## config.mk

```make
export PLATFORM = asap7
export DESIGN_NAME = bin_argmax_seq
export DESIGN_NICKNAME = d
export VERILOG_FILES = /design/src/rtl/bnn_pkg.sv /design/src/rtl/bin_argmax_seq.sv
export SDC_FILE = /design/constraint.sdc
export NUM_CORES = 1
export LEC_CHECK = 0
export ABC_CLOCK_PERIOD_IN_PS = 292
export BUFFER_PORTS_ARGS = -buffer_cell BUFx2_ASAP7_75t_R
export CORE_MARGIN = 2
export CORE_UTILIZATION = 45
export CORNER = TC
export CTS_BUF_LIST = BUFx8_ASAP7_75t_R
export CTS_CLUSTER_DIAMETER = 20
export DETAILED_ROUTE_END_ITERATION = 6
export PLACE_DENSITY_LB_ADDON = 0.25
export SLEW_MARGIN = 25
export SYNTH_ARGS = -nofsm -noshare
export SYNTH_HDL_FRONTEND = slang
export SYNTH_SLANG_ARGS = --single-unit
```

## constraint.sdc

```tcl
# times in ps, capacitances in fF
create_clock -name clk -period 292 [get_ports clk]
set_input_delay 0 -clock clk [delete_from_list [all_inputs] [get_ports clk]]
set_output_delay 0 -clock clk [all_outputs]
set_load 5 [all_outputs]
```

## src/rtl/bnn_pkg.sv

```systemverilog
// ----------------------------------------------------------------------------
// bnn_pkg
//   Items shared across the BNN output layer (popcount accumulators and the
//   argmax stage that consumes their scores).
//
//   score_width(N) : width of a popcount over N binary inputs, $clog2(N+1).
//                    The accumulator output and the argmax score path both use
//                    this, so the two cannot drift apart.
//   class_width(C) : width of a class index 0..C-1. It is never less than 1,
//                    so that C==1 still yields a legal vector.
//   argmax_state_t : argmax sequencer states.
//                    SCAN = collecting scores.
//                    DONE = holding a result for the consumer.
// ----------------------------------------------------------------------------
package bnn_pkg;

    function automatic int score_width(input int n);
        return $clog2(n + 1);
    endfunction

    function automatic int class_width(input int c);
        return (c > 1) ? $clog2(c) : 1;
    endfunction

    typedef enum logic {
        SCAN = 1'b0,
        DONE = 1'b1
    } argmax_state_t;

endpackage

```

## src/rtl/bin_argmax_seq.sv

```systemverilog
// ----------------------------------------------------------------------------
// bin_argmax_seq
//   Serial argmax over the C per-class popcount scores of one BNN inference.
//   Scores arrive one per accept, in class order (0..C-1). The block keeps the
//   running maximum and its class index. After the C-th score it presents the
//   winner on an output valid/ready handshake, then re-arms for the next
//   inference.
//
//   Ties keep the earlier class, so the lowest index wins. The compare is an
//   unsigned compare at the full score width. Values above N are compared
//   as they are, with no saturation.
//
// Parameters
//   N   binary inputs per output neuron; score width SW = $clog2(N+1)
//   C   classes per inference (C >= 1); index width CW = max(1, $clog2(C))
//
// Ports
//   clk        clock
//   rst        asynchronous, active-high reset
//   in_valid   in_score is valid this cycle
//   in_ready   block accepts a score this cycle (SCAN only)
//   in_score   popcount of the current class, unsigned
//   out_valid  result valid (DONE only)
//   out_ready  downstream accepts the result
//   out_class  index of the winning class
//   out_score  winning popcount
//   out_tie    (only with BNN_ARGMAX_TIE_FLAG_EN) another class equalled the
//              winning score
//
// Build option
//   BNN_ARGMAX_TIE_FLAG_EN  adds the out_tie port and its tracking register.
//
// in_ready and out_valid decode from the state register alone. There is no
// combinational path from in_valid or out_ready to any output.
// ----------------------------------------------------------------------------
module bin_argmax_seq
    import bnn_pkg::*;
#(
    parameter  int N  = 4,
    parameter  int C  = 10,
    localparam int SW = score_width(N),
    localparam int CW = class_width(C)
) (
    input  logic          clk,
    input  logic          rst,
    input  logic          in_valid,
    output logic          in_ready,
    input  logic [SW-1:0] in_score,
    output logic          out_valid,
    input  logic          out_ready,
    output logic [CW-1:0] out_class,
    output logic [SW-1:0] out_score
`ifdef BNN_ARGMAX_TIE_FLAG_EN
    ,
    output logic          out_tie
`endif
);

    localparam logic [CW-1:0] LAST_IDX = CW'(C - 1);

    argmax_state_t state, state_nxt;

    logic [CW-1:0] idx;
    logic [SW-1:0] best_score;
    logic [CW-1:0] best_class;

    logic accept;
    logic first;
    logic last;
    logic better;

    assign accept = in_valid && in_ready;
    assign first  = (idx == '0);
    assign last   = (idx == LAST_IDX);
    assign better = (in_score > best_score);

    // ------------------------------------------------------------------
    // FSM: state register
    // ------------------------------------------------------------------
    always_ff @(posedge clk or posedge rst) begin
        if (rst) state <= SCAN;
        else     state <= state_nxt;
    end

    // ------------------------------------------------------------------
    // FSM: next state
    // ------------------------------------------------------------------
    always_comb begin
        state_nxt = state;
        case (state)
            SCAN: if (accept && last) state_nxt = DONE;
            DONE: if (out_ready)      state_nxt = SCAN;
        endcase
    end

    // ------------------------------------------------------------------
    // FSM: outputs (pure decode of the state register)
    // ------------------------------------------------------------------
    always_comb begin
        in_ready  = (state == SCAN);
        out_valid = (state == DONE);
    end

    // ------------------------------------------------------------------
    // Running index and best score/class.
    // The first score of an inference loads the best score and class
    // without a compare. Whatever was left over from the previous
    // inference (or from reset) is therefore never used.
    // ------------------------------------------------------------------
    always_ff @(posedge clk or posedge rst) begin
        if (rst) begin
            idx        <= '0;
            best_score <= '0;
            best_class <= '0;
        end else if (accept) begin
            idx <= last ? '0 : idx + CW'(1);
            if (first) begin
                best_score <= in_score;
                best_class <= '0;
            end else if (better) begin
                best_score <= in_score;
                best_class <= idx;
            end
        end
    end

    assign out_class = best_class;
    assign out_score = best_score;

`ifdef BNN_ARGMAX_TIE_FLAG_EN
    // A new strict maximum invalidates any earlier tie. Once the final best
    // is established, any later equal score marks a tie against it.
    logic tie_q;

    always_ff @(posedge clk or posedge rst) begin
        if (rst) begin
            tie_q <= 1'b0;
        end else if (accept) begin
            if (first || better)              tie_q <= 1'b0;
            else if (in_score == best_score)  tie_q <= 1'b1;
        end
    end

    assign out_tie = tie_q;
`endif

endmodule

```

## Word level (Yosys, flattened, before mapping)

Index checks and enable logic that the tools add are counted.

- Muxes and demuxes: 8
- Multiply operators: 0
- Add/subtract/negate cells: 1
- Div/mod/pow operators: 0
- Equality and inequality tests: 1
- Reduce and logical (&&, ||, !) cells: 5
- Order comparisons: 1
- Shift operators: 0
- Bitwise logic cells: 1

Operators with widths:

| kind | count |
|---|---|
| two-way mux 4 bit | 3 |
| two-way mux 3 bit | 2 |
| adder 4 x 1 -> 4 bit, second input constant | 1 |
| == test 4 bit, second input constant | 1 |
| logical NOT 4 bit | 1 |
| greater-than comparator 3 bit | 1 |
| logical AND 1 bit | 2 |
| two-way mux 1 bit | 2 |
| case mux 1 bit (2 select lines) | 1 |
| AND reduction 2 bit | 1 |
| nonzero test 2 bit | 1 |
| inverter 1 bit | 1 |

- Memories: 0
- Word-level logic and storage cells: 21
- Output and inout port bits: 9
- Input port bits: 7
- Bits in latches: 0
- Bits in registers: 12
- Bits in writable memories: 0
- Memory bits (read-only): 0

## Depth between registers and ports, before layout

Gate-level depths: netlist of the first run.

- Word-level depth: 5
- Mapped depth: 5
- Gate-level depth less buffers: 4

## Least setup slack after synthesis of the first run

Ideal clock, no wire load.

- Path type: register to register
- From: reg state (netlist: out_valid)
- To: reg state (netlist: out_valid)
- Required time: 265.4 ps
- Cell stages (with the launch flop): 5
- Setup slack: 54.3 ps
- Clock period less this slack: 237.7 ps
- Arrival time: 211.1 ps
- Library setup time: 26.6 ps
- Buffers on the path: 1
- Cells stage by stage: DFFASRHQNx1 NAND2x1 BUFx2 OR4x2 OAI21x1

- Cells in the longest elaborated chain, start to end: 5

RTL lines:

| item | RTL line | source |
|---|---|---|
| start, declared | bin_argmax_seq.sv:61 | `argmax_state_t state, state_nxt;` |
| start signal, assigned | bin_argmax_seq.sv:82 | `else state <= state_nxt;` |
| inverter 1 bit | - |  |
| logical AND 1 bit | bin_argmax_seq.sv:72 | `assign accept = in_valid && in_ready;` |
| logical AND 1 bit | bin_argmax_seq.sv:91 | `SCAN: if (accept && last) state_nxt = DONE;` |
| two-way mux 1 bit | bin_argmax_seq.sv:91 |  |
| case mux 1 bit (2 select lines) (*) | bin_argmax_seq.sv:90 | `case (state)` |
| named net state_nxt | bin_argmax_seq.sv:61 |  |

The timed path passes the listed nets; every way through them passes the cells marked *.
A chain may end at the register's enable or synchronous reset.

## Final worst setup path of the first run

- From: reg idx[1]
- To: reg best_score[1] (netlist: out_score[1])

- Cells in the longest elaborated chain, start to end: 3

RTL lines:

| item | RTL line | source |
|---|---|---|
| start, declared | bin_argmax_seq.sv:63 | `logic [CW-1:0] idx;` |
| start signal, assigned | bin_argmax_seq.sv:116 | `idx <= last ? '0 : idx + CW'(1);` |
| logical NOT 4 bit (*) | bin_argmax_seq.sv:73 | `assign first = (idx == '0);` |
| nonzero test 2 bit (no line) | - |  |
| AND reduction 2 bit (no line) | - |  |
| end signal, assigned | bin_argmax_seq.sv:118 | `best_score <= in_score;` |
| end signal, assigned | bin_argmax_seq.sv:121 | `best_score <= in_score;` |
| end, declared | bin_argmax_seq.sv:64 | `logic [SW-1:0] best_score;` |

Mark *: on every way between the ends. The rest lies on a longest branch, timed or not.

==> impl_metrics.yaml, run 1 <==
outcome:
  status: "completed"
routing:
  wire_per_inst_um: 1.30
  drt_pass1_iterations: 2
  first_iter_violations: 9
  m3_length_um: 80
  postRouteAntennaNets: 0
  routed-via-count: 688
  routed_wl_um: 169
  wl_m4_um: 24
  via_per_inst: 5.29
  drc: 0
  wl_m2_um: 53
synthesis:
  synth_warnings: 1
  seq_area_frac_synth_pct: 50.0
  ys.flop_type: "DFFASRHQNx1"
  synth_largest_area_cell: "DFFASRHQNx1"
  synth_cell_types: 20
  ys_ff_latch: 12
  synth_compound_area_share_pct: 22.8
  synth_comb_area_leader: "compound AO/OA/AOI/OAI gates"
  yosys-top-cells-area: "DFFASRHQNx1 (50%), OA21x2 (7.9%), INVx1 (5.8%), OR3x1 (4.8%), AOI21x1 (3.8%)"
  avgSynthCellArea_um2: 0.149
  synth_top_area_share_pct: 50.0
  ys_async_sr_fraction_pct: 100
  synthXorXnorAreaFrac_pct: 3.53
  syn-cell-area_um2: 9.10
  syn_inst: 61
  netlist_top_cells_count: "DFFASRHQNx1 (12), INVx1 (12), OA21x2 (7)"
  synthAdderAreaFrac_pct: 0
  synth_simple_gate_area_share_pct: 15.1
power_and_ir_drop:
  power_density_nw_per_um2: 24200
  max-vdd-ir-drop_mv: 7.73
  leakage_nw: 8.59
  p_total_w: 0.000309
sta:
  skew_ps: 1.03
  worst_slew_pin_slew_ps: 109
  setup_viol: 0
  max_freq_mhz: 4220
  tns_ps: 0
  hold_viol: 0
  finalCriticalPeriod_ps: 237
  rsz0062_at_grt: "false"
  drv_slew: 0
  final.period_utilization_pct: 81.1
  setup_ws_ps: 55.2
  hold-worst-slack_ps: 1.86
  slew_headroom_pct: 66.0
critical_path:
  critPathArrivalTime_ps: 262
  endpoint_kind: "flip-flop"
  crit_path_start_kind: "flip-flop"
  cp.required_ps: 318
  path_max_fanout: 7
  r2r_cells: 4
  ff2ff_setup_slack_ps: 55
  r2r-end: "out_score[1]"
  r2r-start: "idx[1]"
  criticalPathCategory: "flip-flop to flip-flop"
clock_network:
  cts.sinks: 12
  postCtsSetupRepairBufs: 0
  cts_tree: "done"
  path_clk_slew_ps: 12
  clock_tree.root_cell: "BUFx8"
  cts_max_path_buffers: 2
  numCtsBuffers: 3
  clk_latency_ps: 42
  ctsResizeCount: 0
  ctsHtreeMaxLevel: 1
grt:
  grt_first_pass_wirelength_um: 290
  grt_pass1_vias: 666
  grt-ovfl-total: 0
  grt_use_total_pct: 3.17
  grt_max_degree: 14
die:
  core_um2: 19.1
  die_width_um: 8.50
  dieArea_um2: 72.2
  die_height_um: 8.50
  start_util_pct: 47.6
  fp-row-count: 16
  ios: 16
placed_design:
  hpwl_um: 133
  gp_congestion: 0.527
  portBuffers: 15
  dp_worst_setup_slack_ps: 52.8
hold_path:
  min_to: "out_score[0]"
  hold_start: "in_score[0]"
  min_delay_path_depth: 3
  hp-class: "primary input to flip-flop"
cells_and_area:
  n_antenna_cell: 0
  layout-drive-gt1-share_pct: 42.9
  nets: 106
  area_delta_synth_final_pct: 40.4
flow_run:
  max_cap_viol_count: 0
## power breakdown
group | leakage (nW) | internal [W] | total, W | switching, W
registers | 2.19 | 0.0000825 | 0.0000988 | 0.0000163
clock network | 0.955 | 0.0000462 | 0.0000634 | 0.0000173
logic | 5.44 | 0.0000637 | 0.000147 | 0.0000834
## area by class of cell
| type | instances | area [um2] |
|---|---|---|
| clock buffer | 4 | 0.700 |
| tie | 12 | 0.525 |
| sequential | 12 | 4.55 |
| multi-input combinational | 34 | 3.76 |
| timing repair buffer | 24 | 1.78 |
| tap | 32 | 0.933 |
| inverter | 12 | 0.525 |
| fill | 110 | 6.36 |
## critical path, stage by stage (launching register included)
cell,delay [ps]
DFFASRHQNx1,69
AND4x2,45
AOI221x1,42
NOR2x2,34
OA21x2,29
## metal layers
layer	up-vias	part of all wire [%]	global-route usage, %
M5	0	6.5	1.49
M1	264	-	-
M7	-	0	0
M4	10	14	1.99
M6	0	0	0
M2	365	31	5.87
M3	49	47	6.21
## what timing repair did
| item | CTS | global route |
|---|---|---|
| setup endpoints to repair | 0 | 0 |
| hold buffers | 7 | 0 |
| endpoints found under the hold margin | 14 | 0 |
## flip-flops by register name, indices dropped and copies added (netlist names)
signal,flops
idx,4
out_class,4
out_score,3
out_valid,1
## logic make-up after synthesis
family,Yosys count
AO/OA/AOI/OAI,18
buffers and inverters,14
other,1
flip-flops,12
AND/OR/NAND/NOR,14
XOR/XNOR,2
## worst max-delay path by stage
stage / startpoint / slack [ps] / cells after the start / end
after floorplan: out_valid / 54 / 4 / out_valid
after global placement: out_valid / 55 / 4 / idx[3]
after detailed placement: out_valid / 53 / 4 / idx[3]
after CTS: idx[1] / 54 / 4 / out_score[1]
after global routing: out_valid / 45 / 4 / idx[3]
final: idx[1] / 55 / 4 / out_score[1]
## placed cells by master, fill, tap and decap left out
master / n
BUFx2: 22
INVx1: 12
DFFASRHQNx1: 12
TIEHIx1: 12
OA21x2: 7
OR3x1: 5
BUFx8: 4
AOI21x1: 3
OAI21x1: 3
NAND2x1: 2
AND3x1: 2
OR4x2: 2
AO21x1: 2
XOR2x2: 2
BUFx3: 2
AND4x2: 1
NOR2x1: 1
AO22x1: 1
OA22x2: 1
AOI221x1: 1
NOR2x2: 1
## through the flow
step / area [um2] / utilization, % / std cells
after floorplan: 9.58 / - / 72
after global placement: 11.6 / 60.4 / 119
after detailed placement: 11.6 / 60.4 / 119
after CTS: 12.8 / 66.8 / 130
after global routing: 12.8 / 66.8 / 130
final: 12.8 / 66.8 / 130
Power figures use the tool's default switching activity.
==> run 2, diff against run 1 <==
- ABC_CLOCK_PERIOD_IN_PS: 292 -> 240
- clock period: 292 -> 240 ps (I/O delays scaled with it)
==> run 2 against run 1 <==
  * Clock power up 22%
  * Final area grew 3.4%
  * Clock-buffer cell count unchanged
  * Core utilization increased by 2.3 points
  * Total power rose by 25%
  * Wire length grew 2.4%
  * Critical path depth stayed put
  * Flip-flop and latch count unchanged
  * Critical path type unchanged
  * Critical endpoint is now out_class[3]
  * Highest routed layer unchanged
==> impl_metrics.yaml, run 2 (synthesis gave the netlist of run 1 again) <==
power_and_ir_drop:
  power.share.sequential_pct: 29.5
  switchingPower_w: 0.000144
  max-vdd-ir-drop_mv: 8.69
  power.share.switching_pct: 37.2
  power_density_nw_per_um2: 29400
  clkPwrFrac_pct: 19.9
  p_int_w: 0.000244
  p_comb_share_pct: 50.6
  leakage_nw: 9.28
grt:
  grt_first_pass_wirelength_um: 278
  grt_pass1_vias: 691
  grt-ovfl-total: 0
  grt_max_degree: 13
  grt_use_total_pct: 3.20
placed_design:
  hpwl_um: 139
  numPlacedInstances: 124
  portBuffers: 15
  gp_congestion: 0.526
  dp_worst_setup_slack_ps: 14.5
sta:
  max_freq_mhz: 4490
  finalCriticalPeriod_ps: 223
  rsz0062_at_grt: "false"
  drv_slew: 0
  skew_ps: 1.22
  setup_ws_ps: 17.1
  hold_viol: 0
  slew_headroom_pct: 68.1
  tns_ps: 0
  hold-worst-slack_ps: 1.15
  final.period_utilization_pct: 92.9
  worst_slew_pin_slew_ps: 102
  setup_viol: 0
die:
  dieArea_um2: 72.2
  ios: 16
  start_util_pct: 47.6
  core_um2: 19.1
  fp-row-count: 16
  die_width_um: 8.50
  die_height_um: 8.50
cells_and_area:
  instances_no_fill: 135
  nets: 111
  fill_cells: 104
  regArea_um2: 4.55
  layout-drive-gt1-share_pct: 45.6
  final_cell_mix: "BUFx2 (22), INVx1 (12), DFFASRHQNx1 (12), TIEHIx1 (12)"
  multi_input_area_um2: 3.76
  final_common_cell: "BUFx2"
  area_delta_synth_final_pct: 45.2
  n_antenna_cell: 0
routing:
  drc: 0
  postRouteAntennaNets: 0
  via_per_inst: 5.08
  drt_pass1_iterations: 2
  wire_per_inst_um: 1.28
  first_iter_violations: 3
  routed-via-count: 686
  routed_wl_um: 173
clock_network:
  path_clk_slew_ps: 12
  postCtsSetupRepairBufs: 0
  cts_tree: "done"
  clk_latency_ps: 43
  ctsResizeCount: 0
  cts.sinks: 12
  numCtsBuffers: 3
  clock_tree.root_cell: "BUFx8"
  ctsHtreeMaxLevel: 1
  cts_max_path_buffers: 2
  hold_buffers: 7
outcome:
  status: "completed"
critical_path:
  crit_path_start_kind: "flip-flop"
  criticalPathCategory: "flip-flop to flip-flop"
  path_max_fanout: 7
  critPathArrivalTime_ps: 249
  endpoint_kind: "flip-flop"
  cp.required_ps: 266
flow_run:
  max_cap_viol_count: 0
hold_path:
  hp-class: "primary input to flip-flop"
run 2: final timing paths:
path | end | cells past startpoint | slack, ps | startpoint
max in group asynchronous | idx[2] | 4 | 205 | rst
min in group asynchronous | out_class[3] | 4 | 13 | rst
hold / removal | out_score[0] | 3 | 1 | in_score[0]
setup reg to reg | out_class[3] | 4 | 17 | idx[1]
hold reg to reg | idx[3] | 2 | 71 | idx[3]
setup / recovery | out_class[3] | 4 | 17 | idx[1]
run 2: area by class of cell:
class / count / area share [%]
multi-input combinational: 34 / 28.5
tap: 32 / 7.06
sequential: 12 / 34.4
tie: 12 / 3.97
inverter: 12 / 3.97
timing repair buffer: 29 / 16.8
clock buffer: 4 / 5.30
run 2: per-stage QoR:
stage / area [um2] / total power (W) / util [%]
global placement: 12.0 / 0.000309 / 62.7
floorplan: 9.58 / 0.000264 / -
finish: 13.2 / 0.000388 / 69.1
global route: 13.2 / 0.000402 / 69.1
CTS: 13.2 / 0.000391 / 69.1
detailed placement: 12.0 / 0.000310 / 62.7
run 2: power by group through the flow:
stage / Combinational (W) / Sequential [W] / Clock, W
2_1_floorplan: 0.000139 / 0.000124 / 0
3_5_place_dp: 0.000194 / 0.000116 / 0
4_1_cts: 0.000198 / 0.000115 / 0.0000779
3_3_place_gp: 0.000193 / 0.000116 / 0
5_1_grt: 0.000205 / 0.000117 / 0.0000805
6_report: 0.000196 / 0.000114 / 0.0000772
run 2: worst max-delay path, stage by stage, from the launching register on:
cell,delay (ps)
DFFASRHQNx1,59
AND4x2,41
AOI221x1,41
NOR2x2,34
OA21x2,30
run 2: per-layer routing:
metal  vias up  track usage [%]  wire length [um]
M1         274                -                 -
M2         364             5.61                60
M3          35             6.07                78
M4          13             1.82                19
M5           0             2.32                16
M6           0                0                 0
M7           -                0                 0
==> run 3, diff against run 2 <==
- ABC_CLOCK_PERIOD_IN_PS: 240 -> 205
- clock period: 240 -> 205 ps (I/O delays scaled with it)
==> run 3 against run 2 <==
  * Wire length grew 7.5%
  * Sequential share of layout area shrank 0.74 points
  * Setup slack lost 15 ps
  * Non-clock buffer count grew 2
  * Global-route usage grew 0.42 points
  * Die area is the same
  * Core utilization grew 1.5 points
  * Total power grew 21%
  * Register-to-register slack lost 15 ps
  * Sequential power grew 18%
  * Cell count grew 1.5%
  * Critical path type unchanged
  * Highest routed layer unchanged
==> impl_metrics.yaml, run 3 (synthesis gave the netlist of run 1 again) <==
power_and_ir_drop:
  p_int_w: 0.000295
  power.share.switching_pct: 37.1
  power.share.sequential_pct: 28.7
  switchingPower_w: 0.000174
  clkPwrFrac_pct: 19.5
  leakage_nw: 9.77
  max-vdd-ir-drop_mv: 9.61
  p_total_w: 0.000469
  p_comb_share_pct: 51.8
  power_density_nw_per_um2: 34700
critical_path:
  cp_num_buf_inv: 1
  crit_family: "flip-flops"
  max_stage_delay_ps: 59
  endpoint: "out_score[0]"
  critPathArrivalTime_ps: 229
  worstSetupStartpoint: "idx[3]"
  r2r-end: "out_score[0]"
  r2r-start: "idx[3]"
  path_max_fanout: 7
  worst-path-stages: 5
  crit_slowest_cell: "DFFASRHQNx1"
  criticalPathCategory: "flip-flop to flip-flop"
  ff2ff_setup_slack_ps: 2
  path_cells: "AND4x2 -> AOI221x1 -> BUFx6f -> NOR2x2 -> OA21x2"
  crit_path_start_kind: "flip-flop"
  r2r_cells: 5
  cp.required_ps: 231
  endpoint_kind: "flip-flop"
cells_and_area:
  nets: 113
  area_delta_synth_final_pct: 48.4
  n_antenna_cell: 0
  layout-drive-gt1-share_pct: 46.7
  final_cell_mix: "BUFx2 (22), INVx1 (12), DFFASRHQNx1 (12), TIEHIx1 (12)"
  final_common_cell: "BUFx2"
  stdcell_area_um2: 13.5
die:
  fp-row-count: 16
  dieArea_um2: 72.2
  core_um2: 19.1
  ios: 16
  start_util_pct: 47.6
  die_height_um: 8.50
  die_width_um: 8.50
hold_path:
  min_delay_path_depth: 3
  hp-class: "primary input to flip-flop"
sta:
  finalCriticalPeriod_ps: 203
  drv_slew: 0
  final.period_utilization_pct: 99.0
  max_freq_mhz: 4930
  setup_viol: 0
  skew_ps: 0.910
  hold_viol: 0
  rsz0062_at_grt: "true"
  setup_ws_ps: 2.01
  slew_headroom_pct: 68.6
  worst_slew_pin_slew_ps: 101
grt:
  grt_pass1_vias: 705
  grt_max_degree: 13
  grt-ovfl-total: 0
  grt_use_total_pct: 3.62
  grt_first_pass_wirelength_um: 312
clock_network:
  ctsHtreeMaxLevel: 1
  clk_latency_ps: 43
  cts_tree: "done"
  cts.sinks: 12
  numCtsBuffers: 3
  cts_max_path_buffers: 2
  path_clk_slew_ps: 12
  clock_tree.root_cell: "BUFx8"
routing:
  routed_wl_um: 186
  first_iter_violations: 8
  drt_pass1_iterations: 2
  drc: 0
  wire_per_inst_um: 1.36
  routed-via-count: 689
  via_per_inst: 5.03
  postRouteAntennaNets: 0
placed_design:
  gp_congestion: 0.491
  placedInstanceArea_um2: 12.1
  dp_worst_setup_slack_ps: -10.4
  hpwl_um: 144
  portBuffers: 15
outcome:
  status: "completed"
flow_run:
  max_cap_viol_count: 0
[run 3: cell count changes in the layout (fill, tap and decap cells not counted)]
cell	previous run	this run
BUFx6f	0	2
[run 3: final cells by class]
type	instances	area, um2
Fill cell	104	5.63
Multi-Input combinational cell	34	3.76
Clock buffer	4	0.700
Timing Repair Buffer	31	2.51
Inverter	12	0.525
Tap cell	32	0.933
Tie cell	12	0.525
Sequential cell	12	4.55
[run 3: how the worst min path moves through the flow]
stage / startpoint / end / slack, ps
after floorplan: out_ready / out_valid / -3
after global placement: out_ready / out_valid / 13
after detailed placement: out_ready / out_valid / 13
after CTS: in_score[0] / out_score[0] / 1
after global routing: in_score[0] / out_score[0] / 2
final: in_score[0] / out_score[0] / 2
[run 3: power groups by stage]
stage / Clock, W / Sequential [W] / Combinational (W)
after floorplan: 0 / 0.000145 / 0.000165
after global placement: 0 / 0.000135 / 0.000231
after detailed placement: 0 / 0.000136 / 0.000233
after CTS: 0.0000914 / 0.000135 / 0.000245
after global routing: 0.0000941 / 0.000136 / 0.000254
final: 0.0000915 / 0.000134 / 0.000243
[run 3: worst min-delay path, stage by stage]
cell and delay, ps:
BUFx2 16, OR3x1 25, OA21x2 17
[run 3: timing repair]
| item | 4_1_cts | 5_1_grt |
|---|---|---|
| setup endpoints to repair | 6 | 4 |
| hold buffers | 7 | 0 |
| gates resized for setup | 0 | 0 |
| hold endpoints to repair | 14 | 0 |
| setup buffers | 1 | 0 |
| pin swaps | 0 | 5 |
[run 3: metrics by stage]
step | hold WS [ps] | util [%] | cells | setup TNS [ps]
6_report | 1.71 | 70.6 | 137 | 0
5_1_grt | 2.28 | 70.6 | 137 | -13.1
4_1_cts | 1.21 | 70.6 | 137 | 0
3_5_place_dp | 13.4 | 63.5 | 125 | -55.5
3_3_place_gp | 12.7 | 63.5 | 125 | -56.9
2_1_floorplan | -3.49 | - | 72 | -198
[run 3: layer usage]
metal | track usage [%] | vias up | wire length [um]
M1 | - | 278 | -
M2 | 6.24 | 370 | 61
M3 | 7.27 | 28 | 91
M4 | 1.99 | 13 | 20
M5 | 2.26 | 0 | 11
M6 | 0 | 0 | 0
M7 | 0 | - | 0
